===== src/rtl/ssd_scan_driver.sv =====
// Seven-segment scan driver for the BaSys four-digit display.
//
// Scans a 16-bit value as four hex digits, one digit slot at a time, with an
// all-off guard gap at the start of every slot to prevent ghosting. Display
// writes are double-buffered and only reach the scanned value at a frame
// boundary, so a frame never mixes old and new digits.
//
// Ports:
//   CLK_50MHZ_IN  system clock, rising edge
//   rst_n         asynchronous active-low reset
//   disp_we       write strobe for disp_val
//   disp_val      display value, [3:0] = digit 0 (rightmost), [15:12] = digit 3
//   blank_in      per-digit force-blank, active high, live
//   lz_en         leading-zero suppression enable, live
//   ssd_seg_out   segments, active low, bit0 = a .. bit6 = g
//   ssd_sel_out   digit select, active low, bit n = digit n
//   frame_tick    one-cycle pulse with the first output of each new frame
module ssd_scan_driver #(
   parameter int unsigned DIGIT_CYCLES = 50000,
   parameter int unsigned GUARD_CYCLES = 500
) (
   input  logic        CLK_50MHZ_IN,
   input  logic        rst_n,
   input  logic        disp_we,
   input  logic [15:0] disp_val,
   input  logic [3:0]  blank_in,
   input  logic        lz_en,
   output logic [6:0]  ssd_seg_out,
   output logic [3:0]  ssd_sel_out,
   output logic        frame_tick
);

   localparam int unsigned CntW = (DIGIT_CYCLES > 1) ? $clog2(DIGIT_CYCLES) : 1;
   localparam logic [CntW-1:0] TermCnt  = CntW'(DIGIT_CYCLES - 1);
   localparam logic [CntW-1:0] GuardCnt = CntW'(GUARD_CYCLES);

   logic [CntW-1:0] cnt_q, cnt_d;
   logic [1:0]      idx_q, idx_d;
   logic [15:0]     active_q, active_d;
   logic [15:0]     pend_q, pend_d;
   logic            pend_flag_q, pend_flag_d;
   logic            wrap_q;
   logic [6:0]      seg_q, seg_d;
   logic [3:0]      sel_q, sel_d;
   logic            tick_q;

   logic            at_term;
   logic            boundary;
   logic [3:0]      nibble;
   logic            upper_zero;
   logic            blank;

   function automatic logic [6:0] hex_seg(input logic [3:0] h);
      logic [6:0] s;
      case (h)
         4'h0:    s = 7'b1000000;
         4'h1:    s = 7'b1111001;
         4'h2:    s = 7'b0100100;
         4'h3:    s = 7'b0110000;
         4'h4:    s = 7'b0011001;
         4'h5:    s = 7'b0010010;
         4'h6:    s = 7'b0000010;
         4'h7:    s = 7'b1111000;
         4'h8:    s = 7'b0000000;
         4'h9:    s = 7'b0010000;
         4'hA:    s = 7'b0001000;
         4'hB:    s = 7'b0000011;
         4'hC:    s = 7'b1000110;
         4'hD:    s = 7'b0100001;
         4'hE:    s = 7'b0000110;
         default: s = 7'b0001110;
      endcase
      return s;
   endfunction

   // Prescaler, digit index and write buffering.
   always_comb begin
      at_term     = (cnt_q == TermCnt);
      boundary    = at_term && (idx_q == 2'd3);
      cnt_d       = at_term ? '0 : cnt_q + 1'b1;
      idx_d       = at_term ? idx_q + 2'd1 : idx_q;
      active_d    = active_q;
      pend_d      = pend_q;
      pend_flag_d = pend_flag_q;
      if (boundary) begin
         // A write landing on the boundary bypasses the pending register.
         pend_flag_d = 1'b0;
         if (disp_we) begin
            active_d = disp_val;
         end else if (pend_flag_q) begin
            active_d = pend_q;
         end
      end else if (disp_we) begin
         pend_d      = disp_val;
         pend_flag_d = 1'b1;
      end
   end

   // Output stage, registered one cycle behind prescaler/index.
   always_comb begin
      nibble = 4'(active_q >> {idx_q, 2'b00});
      case (idx_q)
         2'd1:    upper_zero = (active_q[15:4] == 12'h000);
         2'd2:    upper_zero = (active_q[15:8] == 8'h00);
         2'd3:    upper_zero = (active_q[15:12] == 4'h0);
         default: upper_zero = 1'b0;  // digit 0 always shows
      endcase
      blank = blank_in[idx_q] | (lz_en & upper_zero);
      seg_d = 7'h7F;
      sel_d = 4'hF;
      if (cnt_q >= GuardCnt) begin
         sel_d = ~(4'b0001 << idx_q);
         seg_d = blank ? 7'h7F : hex_seg(nibble);
      end
   end

   always_ff @(posedge CLK_50MHZ_IN or negedge rst_n) begin
      if (!rst_n) begin
         cnt_q       <= '0;
         idx_q       <= 2'd0;
         active_q    <= 16'h0000;
         pend_q      <= 16'h0000;
         pend_flag_q <= 1'b0;
         wrap_q      <= 1'b0;
         seg_q       <= 7'h7F;
         sel_q       <= 4'hF;
         tick_q      <= 1'b0;
      end else begin
         cnt_q       <= cnt_d;
         idx_q       <= idx_d;
         active_q    <= active_d;
         pend_q      <= pend_d;
         pend_flag_q <= pend_flag_d;
         // Delayed twice so the tick lines up with the first output of the frame.
         wrap_q      <= boundary;
         tick_q      <= wrap_q;
         seg_q       <= seg_d;
         sel_q       <= sel_d;
      end
   end

   assign ssd_seg_out = seg_q;
   assign ssd_sel_out = sel_q;
   assign frame_tick  = tick_q;

endmodule


===== config.mk =====
export PLATFORM = ihp-sg13g2
export DESIGN_NAME = ssd_scan_driver
export DESIGN_NICKNAME = d
export VERILOG_FILES = /design/src/rtl/ssd_scan_driver.sv
export SDC_FILE = /design/constraint.sdc
export NUM_CORES = 1
export LEC_CHECK = 0
export BUFFER_PORTS_ARGS = -buffer_cell sg13g2_buf_2
export CORE_MARGIN = 25
export CORE_UTILIZATION = 52
export CTS_CLUSTER_DIAMETER = 150
export DETAILED_ROUTE_END_ITERATION = 8
export HOLD_SLACK_MARGIN = 0.06
export PLACE_DENSITY = 0.81
export SLEW_MARGIN = 20
export SYNTH_ARGS = -nofsm -noshare
export SYNTH_HDL_FRONTEND = slang
export SYNTH_SLANG_ARGS = --single-unit

===== constraint.sdc =====
create_clock -name CLK_50MHZ_IN -period 1.4 [get_ports CLK_50MHZ_IN]
set_input_delay 0.21 -clock CLK_50MHZ_IN [delete_from_list [all_inputs] [get_ports CLK_50MHZ_IN]]
set_output_delay 0.21 -clock CLK_50MHZ_IN [all_outputs]
set_load 0.005 [all_outputs]

* Word level (Yosys, flattened, before mapping)
Memories as Yosys holds them, arrays and structs flattened. Cells that the tools add are included.
Word-level totals: word-level logic and storage cells 43, register bits after elaboration 64, memories 1, input port bits 24, ROM bits 112
Operators by class: bitwise logic cells 4, mux-type cells 11, reductions and logical operators 8, $add $sub $neg 2, $lt $le $gt $ge 2, shifts and indexed selects 2, equality and inequality tests 4
Memory list:
- (name not given) | words 16, bits a word 7, rd ports 1, clocked after Yosys merged registers in 0, wr ports 0, line 55 | case (h)
Operators by type and width (count):
- 2-to-1 mux 16 bit | 3
- adder 16 x 1 -> 16 bit, second input constant | 1
- == test 16 bit, second input constant | 1
- >= comparator 16 x 9 -> 1 bit, second input constant | 1
- >> shifter 16 x 4 -> 4 bit | 1
- 2-to-1 mux 7 bit | 2
- zero test 12 bit | 1
- zero test 8 bit | 1
- == test 2 bit, second input constant | 2
- zero test 4 bit | 1
- 2-to-1 mux 4 bit | 1
- inverter 4 bit | 1
- AND reduction 2 bit | 2
- nonzero test 2 bit | 2
- left shift 1 x 2 -> 4 bit, first input constant | 1
- less-than comparator 2 x 3 -> 1 bit, second input constant | 1
- 2-to-1 mux 1 bit | 3
- one-hot mux 1 bit (3 select lines) | 1
- adder 2 x 1 -> 2 bit, second input constant | 1
- binary-select mux 1 bit (select 2 bit) | 1
- == test 2 x 1 -> 1 bit, second input constant | 1
- bitwise AND 1 bit | 1
- logical AND 1 bit | 1
- inverter 1 bit | 1
- OR 1 bit | 1

* Logic depth before layout (Yosys ltp)
Gate-level depths: netlist of the first run.
word-level depth 6, gate-level depth with buffers 7, gate-level depth less buffers 5

* Least setup slack after synthesis of the first run
OpenSTA, ideal clock, no wires.
kind flip-flop to flip-flop, start register cnt_q[6], end register pend_q[14], setup slack 0.025 ns, arrival time 1.254 ns, period minus slack after synthesis 1.375 ns, library setup time 0.122 ns, cell stages (with the launch flop) 8, required time 1.278 ns, buffers on the path 2, path through dfrbpq_1 -> nor2b_1 -> nand4_1 -> nor4_2 -> nand2b_1 -> buf_4 -> buf_8 -> mux2_1
On the way: word-level cells in the longest chain between the ends 4
Ends and longest elaborated chain:
- start: declaration | line 37 | logic [CntW-1:0] cnt_q, cnt_d;
- start signal: assignment | line 129 | cnt_q <= cnt_d;
- == test 16 bit | line 78 | at_term = (cnt_q == TermCnt);
- logical AND 1 bit | line 79 | boundary = at_term && (idx_q == 2'd3);
- inverter 1 bit (no line)
- AND reduction 2 bit (no line)
- end signal: assignment | line 132 | pend_q <= pend_d;
- end: declaration | line 40 | logic [15:0] pend_q, pend_d;
Every way passes these cells. A chain may end at the register's enable or synchronous reset.

* Worst setup path in the final report of the first run
start register idx_q[0], end register seg_q[1], in the netlist ssd_seg_out[1]
On the way: word-level cells in the longest chain between the ends 6, elaborated cells between the ends (all ways) 12, classes of those cells 3 x eq/ne; 1 x shift; 5 x mux; 2 x bitwise; 1 x memory
Ends and longest elaborated chain:
- start: declaration | line 38 | logic [1:0] idx_q, idx_d;
- start signal: assignment | line 130 | idx_q <= idx_d;
- parallel branches: the longest is 4 deep, another holds memory (16 x 7 bit)
- 2-to-1 mux 7 bit * | line 113 | seg_d = blank ? 7'h7F : hex_seg(nibble);
- 2-to-1 mux 7 bit * | line 111 | if (cnt_q >= GuardCnt) begin
- end signal: assignment | line 137 | seg_q <= seg_d;
- end: declaration | line 43 | logic [6:0] seg_q, seg_d;
Every way passes the cells marked *. The select of a mux whose other input is x is not followed.

==> flow_summary.json, run 1 <==
{
  "drv_fanout": 1,
  "postRouteAntennaNets": 0,
  "htreeDepth": 4,
  "synth.avg_cell_area_um2": 18.6,
  "maxSlewViolCount": 0,
  "power_uw": 4060,
  "core_um2": 10500,
  "rsz0062_at_grt": "no",
  "final_common_cell": "dfrbpq_1",
  "synth_seq_area_share_pct": 55.9,
  "grt_pass1_vias": 2474,
  "mostFrequentLayoutCells": "dfrbpq_1 (64), buf_2 (42), buf_1 (37), nand2b_1 (36), nor2_1 (30)",
  "finalHoldViolCount": 0,
  "dieHeight_um": 154,
  "post_drt_wl_per_cell_um": 23.3,
  "boundaryPins": 36,
  "end_kind": "flop",
  "dr.pass1.iters": 4,
  "synth_area_um2": 5600,
  "gr-total-overflow": 0,
  "timing.fmax_ghz": 0.781,
  "dp_cells": 365,
  "cts_buffers": 17,
  "finalCriticalPeriod_ps": 1280,
  "viasPerCell": 6.02,
  "fin_cells": 385,
  "final_nets": 411,
  "use_metal2_pct": 13.5,
  "yosys.area.top_type_share_pct": 55.9,
  "timing.hold.ws_ps": 79.9,
  "worstPathMaxFanout": 7,
  "synth_area_leaders": "dfrbpq_1 (56%), nand2b_1 (6.0%), mux2_1 (5.8%)",
  "crit_type": "flop to flop",
  "status": "complete, but fails checks",
  "busiest_layer": "Metal2",
  "area_growth_syn_to_layout_pct": 17.4,
  "hold_class": "input pin to flop",
  "period_share_pct": 91.5,
  "ir_drop_mv": 4.94,
  "ys_ff_latch": 64,
  "rr_worst_depth": 6,
  "n_antenna_cell": 0,
  "antenna_found_initial": 0,
  "clock_skew_ps": 3.54,
  "grtUsagemetal4_pct": 0,
  "clockRootBuffer": "buf_4",
  "postRouteWirelength_mm": 8.98,
  "setup_tns_ps": 0,
  "violations": "max-fanout violations",
  "p_leak_uw": 0.293,
  "maxCapViolations": 0,
  "cts.clk_slew.worst_paths_ps": 30,
  "min_to": "pend_q[3]",
  "vias": 2317,
  "worst_ep_arrival_time_ps": 1460,
  "start_util_pct": 53.2,
  "holdPathStages": 2,
  "clkLatencyLatePin_ps": 330,
  "drt_iter0_drc": 138,
  "powerDensity_nw_per_um2": 617,
  "taps": 0,
  "metal3_usage_pct": 8.96,
  "setup_viol": 0,
  "cts_sinks": 64,
  "tritoncts": "done",
  "grt_usage_pct": 5.49,
  "worst_setup_path_start_kind": "flop",
  "cp.required_ps": 1580,
  "slew_headroom_pct": 91.3,
  "yosysWarnings": 1,
  "synth_cell_types": 28,
  "numPortBuffers": 35,
  "synth_nets": 325,
  "reg2reg_to": "ssd_seg_out[1]",
  "drc": 0,
  "grt_max_degree": 17,
  "reg2reg_slack_ps": 120,
  "dpl.hpwl_mm": 7.10,
  "regToRegStartpoint": "idx_q[0]",
  "die-area_um2": 23700,
  "hold_path.startpoint": "disp_val[3]",
  "clockBufferDepth": 2,
  "grt_pass1_wl_mm": 14.9,
  "syn_inst": 301,
  "synth_top_area_cell": "dfrbpq_1",
  "die_x_um": 154,
  "num_rows": 27,
  "worst_slew_pin_slew_ps": 218,
  "drive_above_1_share_pct": 16.6,
  "globalplace.congestion": 0.490
}
==> repair_timing <==
action | 4_1_cts | 5_1_grt
hold buffers | 0 | 1
setup buffers | 0 | 2
hold endpoints to repair | 0 | 1
resized for setup | 0 | 5
endpoints found under the setup margin | 0 | 7
==> metal layers <==
metal,share of wire (%),wire [um]
Metal5,0,0
Metal4,1.8,166
Metal3,45,4070
Metal2,53,4740
==> synth_stat cells <==
cell	count
a21oi_1	21
a221oi_1	1
and2_1	2
and3_1	1
and4_1	2
buf_1	13
buf_4	1
buf_8	1
dfrbpq_1	64
inv_1	18
mux2_1	18
mux4_1	5
nand2_1	13
nand2b_1	37
nand3_1	5
nand3b_1	1
nand4_1	2
nor2_1	30
nor2b_1	5
nor3_1	13
nor4_1	5
nor4_2	2
o21ai_1	22
or2_1	1
or3_1	1
or4_1	1
xnor2_1	11
xor2_1	5
==> area by class of cell <==
type                    instances  area, um2
clock buffers                  17        392
inverters                      18       98.0
flip-flops and latches         64       3140
fillers                       506       3950
repair buffers                 82        713
multi-input cells             204       2240
==> registers in the layout, summed over array words and instances, names as in the netlist <==
signal / cells
active_q: 16
cnt_q: 16
pend_q: 16
ssd_seg_out: 7
ssd_sel_out: 4
idx_q: 2
frame_tick: 1
pend_flag_q: 1
wrap_q: 1
==> worst max-delay path, stage by stage, from the launching register on <==
cell	delay (ps)
dfrbpq_1	210
buf_2	160
mux4_1	310
buf_1	150
nand2_1	90
o21ai_1	80
a221oi_1	150
==> worst max-delay path by stage <==
stage | from | to | slack [ps] | depth (start not counted)
CTS | cnt_q[8] | active_q[14] | 20 | 7
detailed placement | cnt_q[13] | active_q[14] | 30 | 6
finish | idx_q[0] | ssd_seg_out[1] | 120 | 6
global placement | cnt_q[13] | active_q[2] | 110 | 6
floorplan | cnt_q[6] | pend_q[14] | 20 | 7
global route | cnt_q[8] | active_q[7] | 20 | 7
==> kinds of logic after synthesis <==
| family | after synthesis | synth area share, % |
|---|---|---|
| buf+inv | 33 | 4.11 |
| flops | 64 | 55.9 |
| simple gates | 121 | 19.4 |
| compound gates | 44 | 7.22 |
| xor+xnor | 16 | 4.14 |
| mux | 23 | 9.23 |
==> stage by stage <==
stage                     setup slack (ps)  instance area (um2)  util, %
after floorplan                       24.5                 5600        -
after detailed placement              31.0                 6150     58.4
final                                  119                 6580     62.5
after CTS                             15.0                 6540     62.1
after global routing                  22.3                 6580     62.5
after global placement                 112                 6150     58.4
==> where the power goes <==
group | switching [uW] | internal (uW) | total (uW)
combinational | 99.1 | 108 | 207
clock | 465 | 858 | 1320
sequential | 24.8 | 2500 | 2530
total | 589 | 3470 | 4060
Note: power is estimated with default switching activity, not from simulation.
==> inputs of run 2 (changes only) <==
PLACE_DENSITY = 0.77   (was 0.81)
==> run 2 against run 1 <==
- the flow still finishes with violations (max-fanout violations)
- total power grew 1.0%
- sequential share of layout area fell by 1.1 points
- sequential power is essentially flat
- register-to-register slack got worse by 30 ps
- maximum frequency decreased by 2.1%
- critical path type unchanged
- worst setup slack got worse by 27 ps
- critical path depth unchanged
- die area stayed put
- largest cell class unchanged
- combinational power grew 12%
- cell count up 1.8%
- non-clock buffer count grew 7
- via count rose by 0.78%
==> flow_summary.json, run 2 (synthesis gave the netlist of run 1 again) <==
{
  "status": "complete, but fails checks",
  "violations": "max-fanout violations",
  "dr.pass1.iters": 4,
  "p_switching_uw": 610,
  "tritoncts": "done",
  "drv_fanout": 1,
  "worstPathMaxFanout": 8,
  "postRouteWirelength_mm": 9.21,
  "sw_frac_of_total_pct": 14.9,
  "cp.required_ps": 1620,
  "antenna_found_initial": 0,
  "placed_area_um2": 6080,
  "slew_headroom_pct": 91.2,
  "hold_path.startpoint": "disp_val[15]",
  "num_rows": 27,
  "final_common_cell": "dfrbpq_1",
  "min_to": "pend_q[15]",
  "holdPathStages": 2,
  "drt_iter0_drc": 99,
  "drive_above_1_share_pct": 16.1,
  "finalCriticalPeriod_ps": 1310,
  "reg2reg_slack_ps": 90,
  "timing.fmax_ghz": 0.765,
  "dpl.hpwl_mm": 6.93,
  "fin_cells": 392,
  "period_share_pct": 93.4,
  "cts_buffers": 17,
  "crit_type": "flop to flop",
  "dp_cells": 359,
  "vias": 2335,
  "multi_input_area_um2": 2240,
  "num-fill-cells": 503,
  "metal3_usage_pct": 8.83,
  "busiest_layer": "Metal2",
  "grtUsagemetal4_pct": 0.0576,
  "htreeDepth": 4,
  "cpPeakStageDelay_ps": 210,
  "gr-total-overflow": 0,
  "powerDensity_nw_per_um2": 608,
  "n_antenna_cell": 0,
  "dieHeight_um": 154,
  "clockPowerShare_pct": 32.7,
  "setup_tns_ps": 0,
  "clock_skew_ps": 7.46,
  "maxSlewViolCount": 0,
  "regArea_um2": 3140,
  "post_drt_wl_per_cell_um": 23.5,
  "cts.clk_slew.worst_paths_ps": 30,
  "hold_class": "input pin to flop",
  "worst_slew_pin_slew_ps": 222,
  "core_um2": 10500,
  "drc": 0,
  "use_metal2_pct": 13.2,
  "boundaryPins": 36,
  "rr_worst_depth": 6,
  "taps": 0,
  "maxCapViolations": 0,
  "regToRegStartpoint": "cnt_q[8]",
  "clockBufferDepth": 2,
  "ir_drop_mv": 15.8,
  "grt_usage_pct": 5.40,
  "die_x_um": 154,
  "final_nets": 418,
  "mostFrequentLayoutCells": "dfrbpq_1 (63), buf_2 (39), nand2b_1 (36), buf_1 (32), nor2_1 (30)",
  "clkLatencyLatePin_ps": 340,
  "seqPwrFrac_pct": 61.7,
  "area_growth_syn_to_layout_pct": 20.4,
  "cp_slowest_cell": "dfrbpq_1",
  "grt_pass1_wl_mm": 14.3,
  "p_int_uw": 3490,
  "postRouteAntennaNets": 0,
  "fin_area_um2": 6750,
  "rsz0062_at_grt": "no",
  "clockRootBuffer": "buf_4",
  "start_util_pct": 53.2,
  "viasPerCell": 5.96,
  "finalHoldViolCount": 0,
  "cts_sinks": 64,
  "numPortBuffers": 35,
  "worst_ep_arrival_time_ps": 1520,
  "grt_pass1_vias": 2364,
  "timing.hold.ws_ps": 89.4,
  "largestRegisters": "active_q (16), cnt_q (16), pend_q (16)",
  "globalplace.congestion": 0.494,
  "p_leak_uw": 0.285,
  "comb_power_share_pct": 5.6,
  "path_cells": "nor2b_1, nand4_1, nor4_2, nand2b_2, buf_4, mux2_1",
  "die-area_um2": 23700,
  "worst_setup_path_start_kind": "flop",
  "grt_max_degree": 17,
  "setup_viol": 0,
  "reg2reg_to": "pend_q[1]",
  "end_kind": "flop"
}
-- run 2: cell types whose count changed in the layout (fill, tap and decap cells not counted), moves of 2 or more --
cell,change
buf_8,-2
buf_4,+3
buf_2,-3
dlygate4sd3_1,+14
buf_1,-5
-- run 2: stage by stage --
step | total power [uW] | utilization [%] | setup WS, ps
floorplan | 2670 | - | 24.5
global placement | 2740 | 57.7 | 154
detailed placement | 2750 | 57.7 | 114
CTS | 4090 | 61.6 | 101
global route | 4230 | 64.0 | 0.699
finish | 4100 | 64.0 | 92.3
-- run 2: power groups by stage --
| stage | clock (uW) | combinational (uW) | sequential, uW |
|---|---|---|---|
| finish | 1340 | 231 | 2530 |
| global route | 1440 | 253 | 2530 |
| CTS | 1350 | 204 | 2530 |
| detailed placement | 0 | 200 | 2550 |
| global placement | 0 | 194 | 2550 |
| floorplan | 0 | 126 | 2540 |
-- run 2: what timing repair did --
| item | 4_1_cts | 5_1_grt |
|---|---|---|
| setup buffers | 0 | 1 |
| setup endpoints to repair | 0 | 20 |
| resized for setup | 0 | 6 |
| hold endpoints to repair | 1 | 14 |
| hold buffers | 1 | 14 |
-- run 2: area by class of cell --
| type | instances | area share, % |
|---|---|---|
| clock buffer | 17 | 5.81 |
| inverter | 18 | 1.45 |
| multi-input combinational | 204 | 33.3 |
| sequential | 64 | 46.5 |
| timing repair buffer | 89 | 13.0 |
-- run 2: how the worst max path moves through the flow --
stage | start | to | slack [ps] | depth (start not counted)
2_1_floorplan | cnt_q[6] | pend_q[14] | 20 | 7
3_3_place_gp | cnt_q[6] | pend_q[14] | 150 | 6
3_5_place_dp | cnt_q[9] | active_q[1] | 110 | 7
4_1_cts | cnt_q[6] | pend_q[15] | 100 | 6
5_1_grt | cnt_q[6] | pend_q[1] | 0.7 | 6
6_report | cnt_q[8] | pend_q[1] | 90 | 6
-- run 2: critical path: cells and delay by family (launching register included) --
family / cells / cell delay [ps]
simple gates: 4 / 670
flops: 1 / 210
mux: 1 / 180
buf+inv: 1 / 130
-- run 2: per-layer routing --
layer | share of wire, % | wire (um)
Metal2 | 50 | 4590
Metal3 | 48 | 4390
Metal5 | 0 | 0
Metal4 | 2.5 | 233
==> inputs of run 3 (changes only) <==
BUFFER_PORTS_ARGS = -buffer_cell sg13g2_buf_4   (was -buffer_cell sg13g2_buf_2)
==> run 3 against run 2 <==
- the flow still finishes with violations (max-fanout violations)
- largest cell class unchanged
- critical path type unchanged
- global-route usage increased by 0.054 points
- critical path depth decreased by 1
- maximum frequency decreased by 0.55%
- highest routed layer unchanged
- sequential power about the same
==> flow_summary.json, run 3 (synthesis gave the netlist of run 1 again) <==
{
  "cp.required_ps": 1610,
  "maxCapViolations": 0,
  "postRouteWirelength_mm": 9.14,
  "grt_max_degree": 17,
  "drt_iter0_drc": 122,
  "die_x_um": 154,
  "metal2_length_mm": 4.86,
  "htreeDepth": 4,
  "mostFrequentLayoutCells": "dfrbpq_1 (64), nand2b_1 (37), buf_4 (36), buf_1 (35), nor2_1 (30)",
  "dr.pass1.iters": 4,
  "setup_viol": 0,
  "cts_sinks": 64,
  "ir_drop_mv": 4.93,
  "worst_ep_arrival_time_ps": 1520,
  "grt_usage_pct": 5.45,
  "area_growth_syn_to_layout_pct": 23.0,
  "path_cells": "or4_1, nor4_2, nand2b_1, buf_2, mux2_1",
  "placed_area_um2": 6290,
  "hold_class": "input pin to flop",
  "drv_fanout": 1,
  "ctsResizeCount": 0,
  "cts_setup_buffers": 0,
  "drive_above_1_share_pct": 15.3,
  "worst_slew_pin_slew_ps": 239,
  "clockBufferDepth": 2,
  "slew_headroom_pct": 90.5,
  "n_antenna_cell": 0,
  "viasPerCell": 5.90,
  "die-area_um2": 23700,
  "globalplace.congestion": 0.491,
  "num-fill-cells": 500,
  "violations": "max-fanout violations",
  "core_um2": 10500,
  "taps": 0,
  "setup_tns_ps": 0,
  "cts_buffers": 17,
  "clkLatencyLatePin_ps": 330,
  "num_rows": 27,
  "drc": 0,
  "worst_setup_path_start_kind": "flop",
  "largestRegisters": "active_q (16), cnt_q (16), pend_q (16)",
  "start_util_pct": 53.2,
  "final_nets": 418,
  "fin_area_um2": 6890,
  "hold_buffers": 0,
  "timing.fmax_ghz": 0.760,
  "powerDensity_nw_per_um2": 596,
  "gr-total-overflow": 0,
  "boundaryPins": 36,
  "wl_metal4_um": 26,
  "final_common_cell": "dfrbpq_1",
  "dieHeight_um": 154,
  "antenna_found_initial": 0,
  "status": "complete, but fails checks",
  "tritoncts": "done",
  "post_drt_wl_per_cell_um": 23.3,
  "vias": 2312,
  "cp_slowest_cell": "or4_1",
  "clockRootBuffer": "buf_4",
  "postRouteAntennaNets": 0,
  "route.metal3.wl_mm": 4.26,
  "critPathTopFamily": "simple AND/OR/NAND/NOR gates",
  "crit_type": "flop to flop",
  "p_leak_uw": 0.278,
  "cts.clk_slew.worst_paths_ps": 30,
  "period_share_pct": 93.9,
  "rsz0062_at_grt": "no",
  "grt_pass1_wl_mm": 14.5,
  "dpl.hpwl_mm": 6.95,
  "grt_pass1_vias": 2409,
  "clock_skew_ps": 6.66,
  "maxSlewViolCount": 0,
  "finalHoldViolCount": 0,
  "finalCriticalPeriod_ps": 1310,
  "numPortBuffers": 35,
  "cpPeakStageDelay_ps": 290,
  "worstPathMaxFanout": 8,
  "end_kind": "flop",
  "cp_num_buf_inv": 1
}
-- run 3: cell count changes in the layout (fill, tap and decap cells not counted), moves of 2 or more --
cell | previous run | this run
buf_1 | 32 | 35
buf_2 | 39 | 6
buf_4 | 4 | 36
dlygate4sd3_1 | 15 | 13
-- run 3: where the power goes --
group	internal, uW	switching (uW)	total (uW)
registers	2500	25.4	2530
logic	136	101	237
clock network	859	479	1340
total	3500	606	4110
-- run 3: cell type report --
cell class	count	area [um2]	area share, %
multi-input combinational	204	2240	32.5
timing repair buffer	89	1030	14.9
inverter	18	98.0	1.42
sequential	64	3140	45.5
clock buffer	17	392	5.69
-- run 3: final timing paths --
check / startpoint / to / slack (ps) / depth (start not counted)
worst max-delay path: cnt_q[13] / pend_q[7] / 90 / 5
worst max register to register: cnt_q[13] / pend_q[7] / 90 / 5
min in group asynchronous: rst_n / ssd_sel_out[1] / 450 / 2
max in group asynchronous: rst_n / pend_q[6] / 500 / 4
worst min-delay path: disp_val[0] / pend_q[0] / 80 / 2
worst min register to register: wrap_q / frame_tick / 200 / 0
-- run 3: stage by stage --
stage / power [uW] / setup WS, ps / hold WS (ps) / util [%] / instances
final: 4110 / 85.1 / 80.7 / 65.4 / 392
after floorplan: 2670 / 24.5 / 184 / - / 301
after CTS: 4100 / 94.7 / 63.5 / 63.4 / 379
after global placement: 2760 / 146 / 185 / 59.7 / 362
after detailed placement: 2760 / 125 / 189 / 59.7 / 362
after global routing: 4230 / 14.0 / 61.0 / 65.4 / 392
-- run 3: per-layer routing --
layer / vias up / part of all wire [%] / global-route usage (%)
Metal2: 1047 / 53 / 12.9
Metal3: 11 / 47 / 9.29
Metal4: 0 / 0.28 / 0
Metal1: 1254 / - / -
Metal5: - / 0 / 0
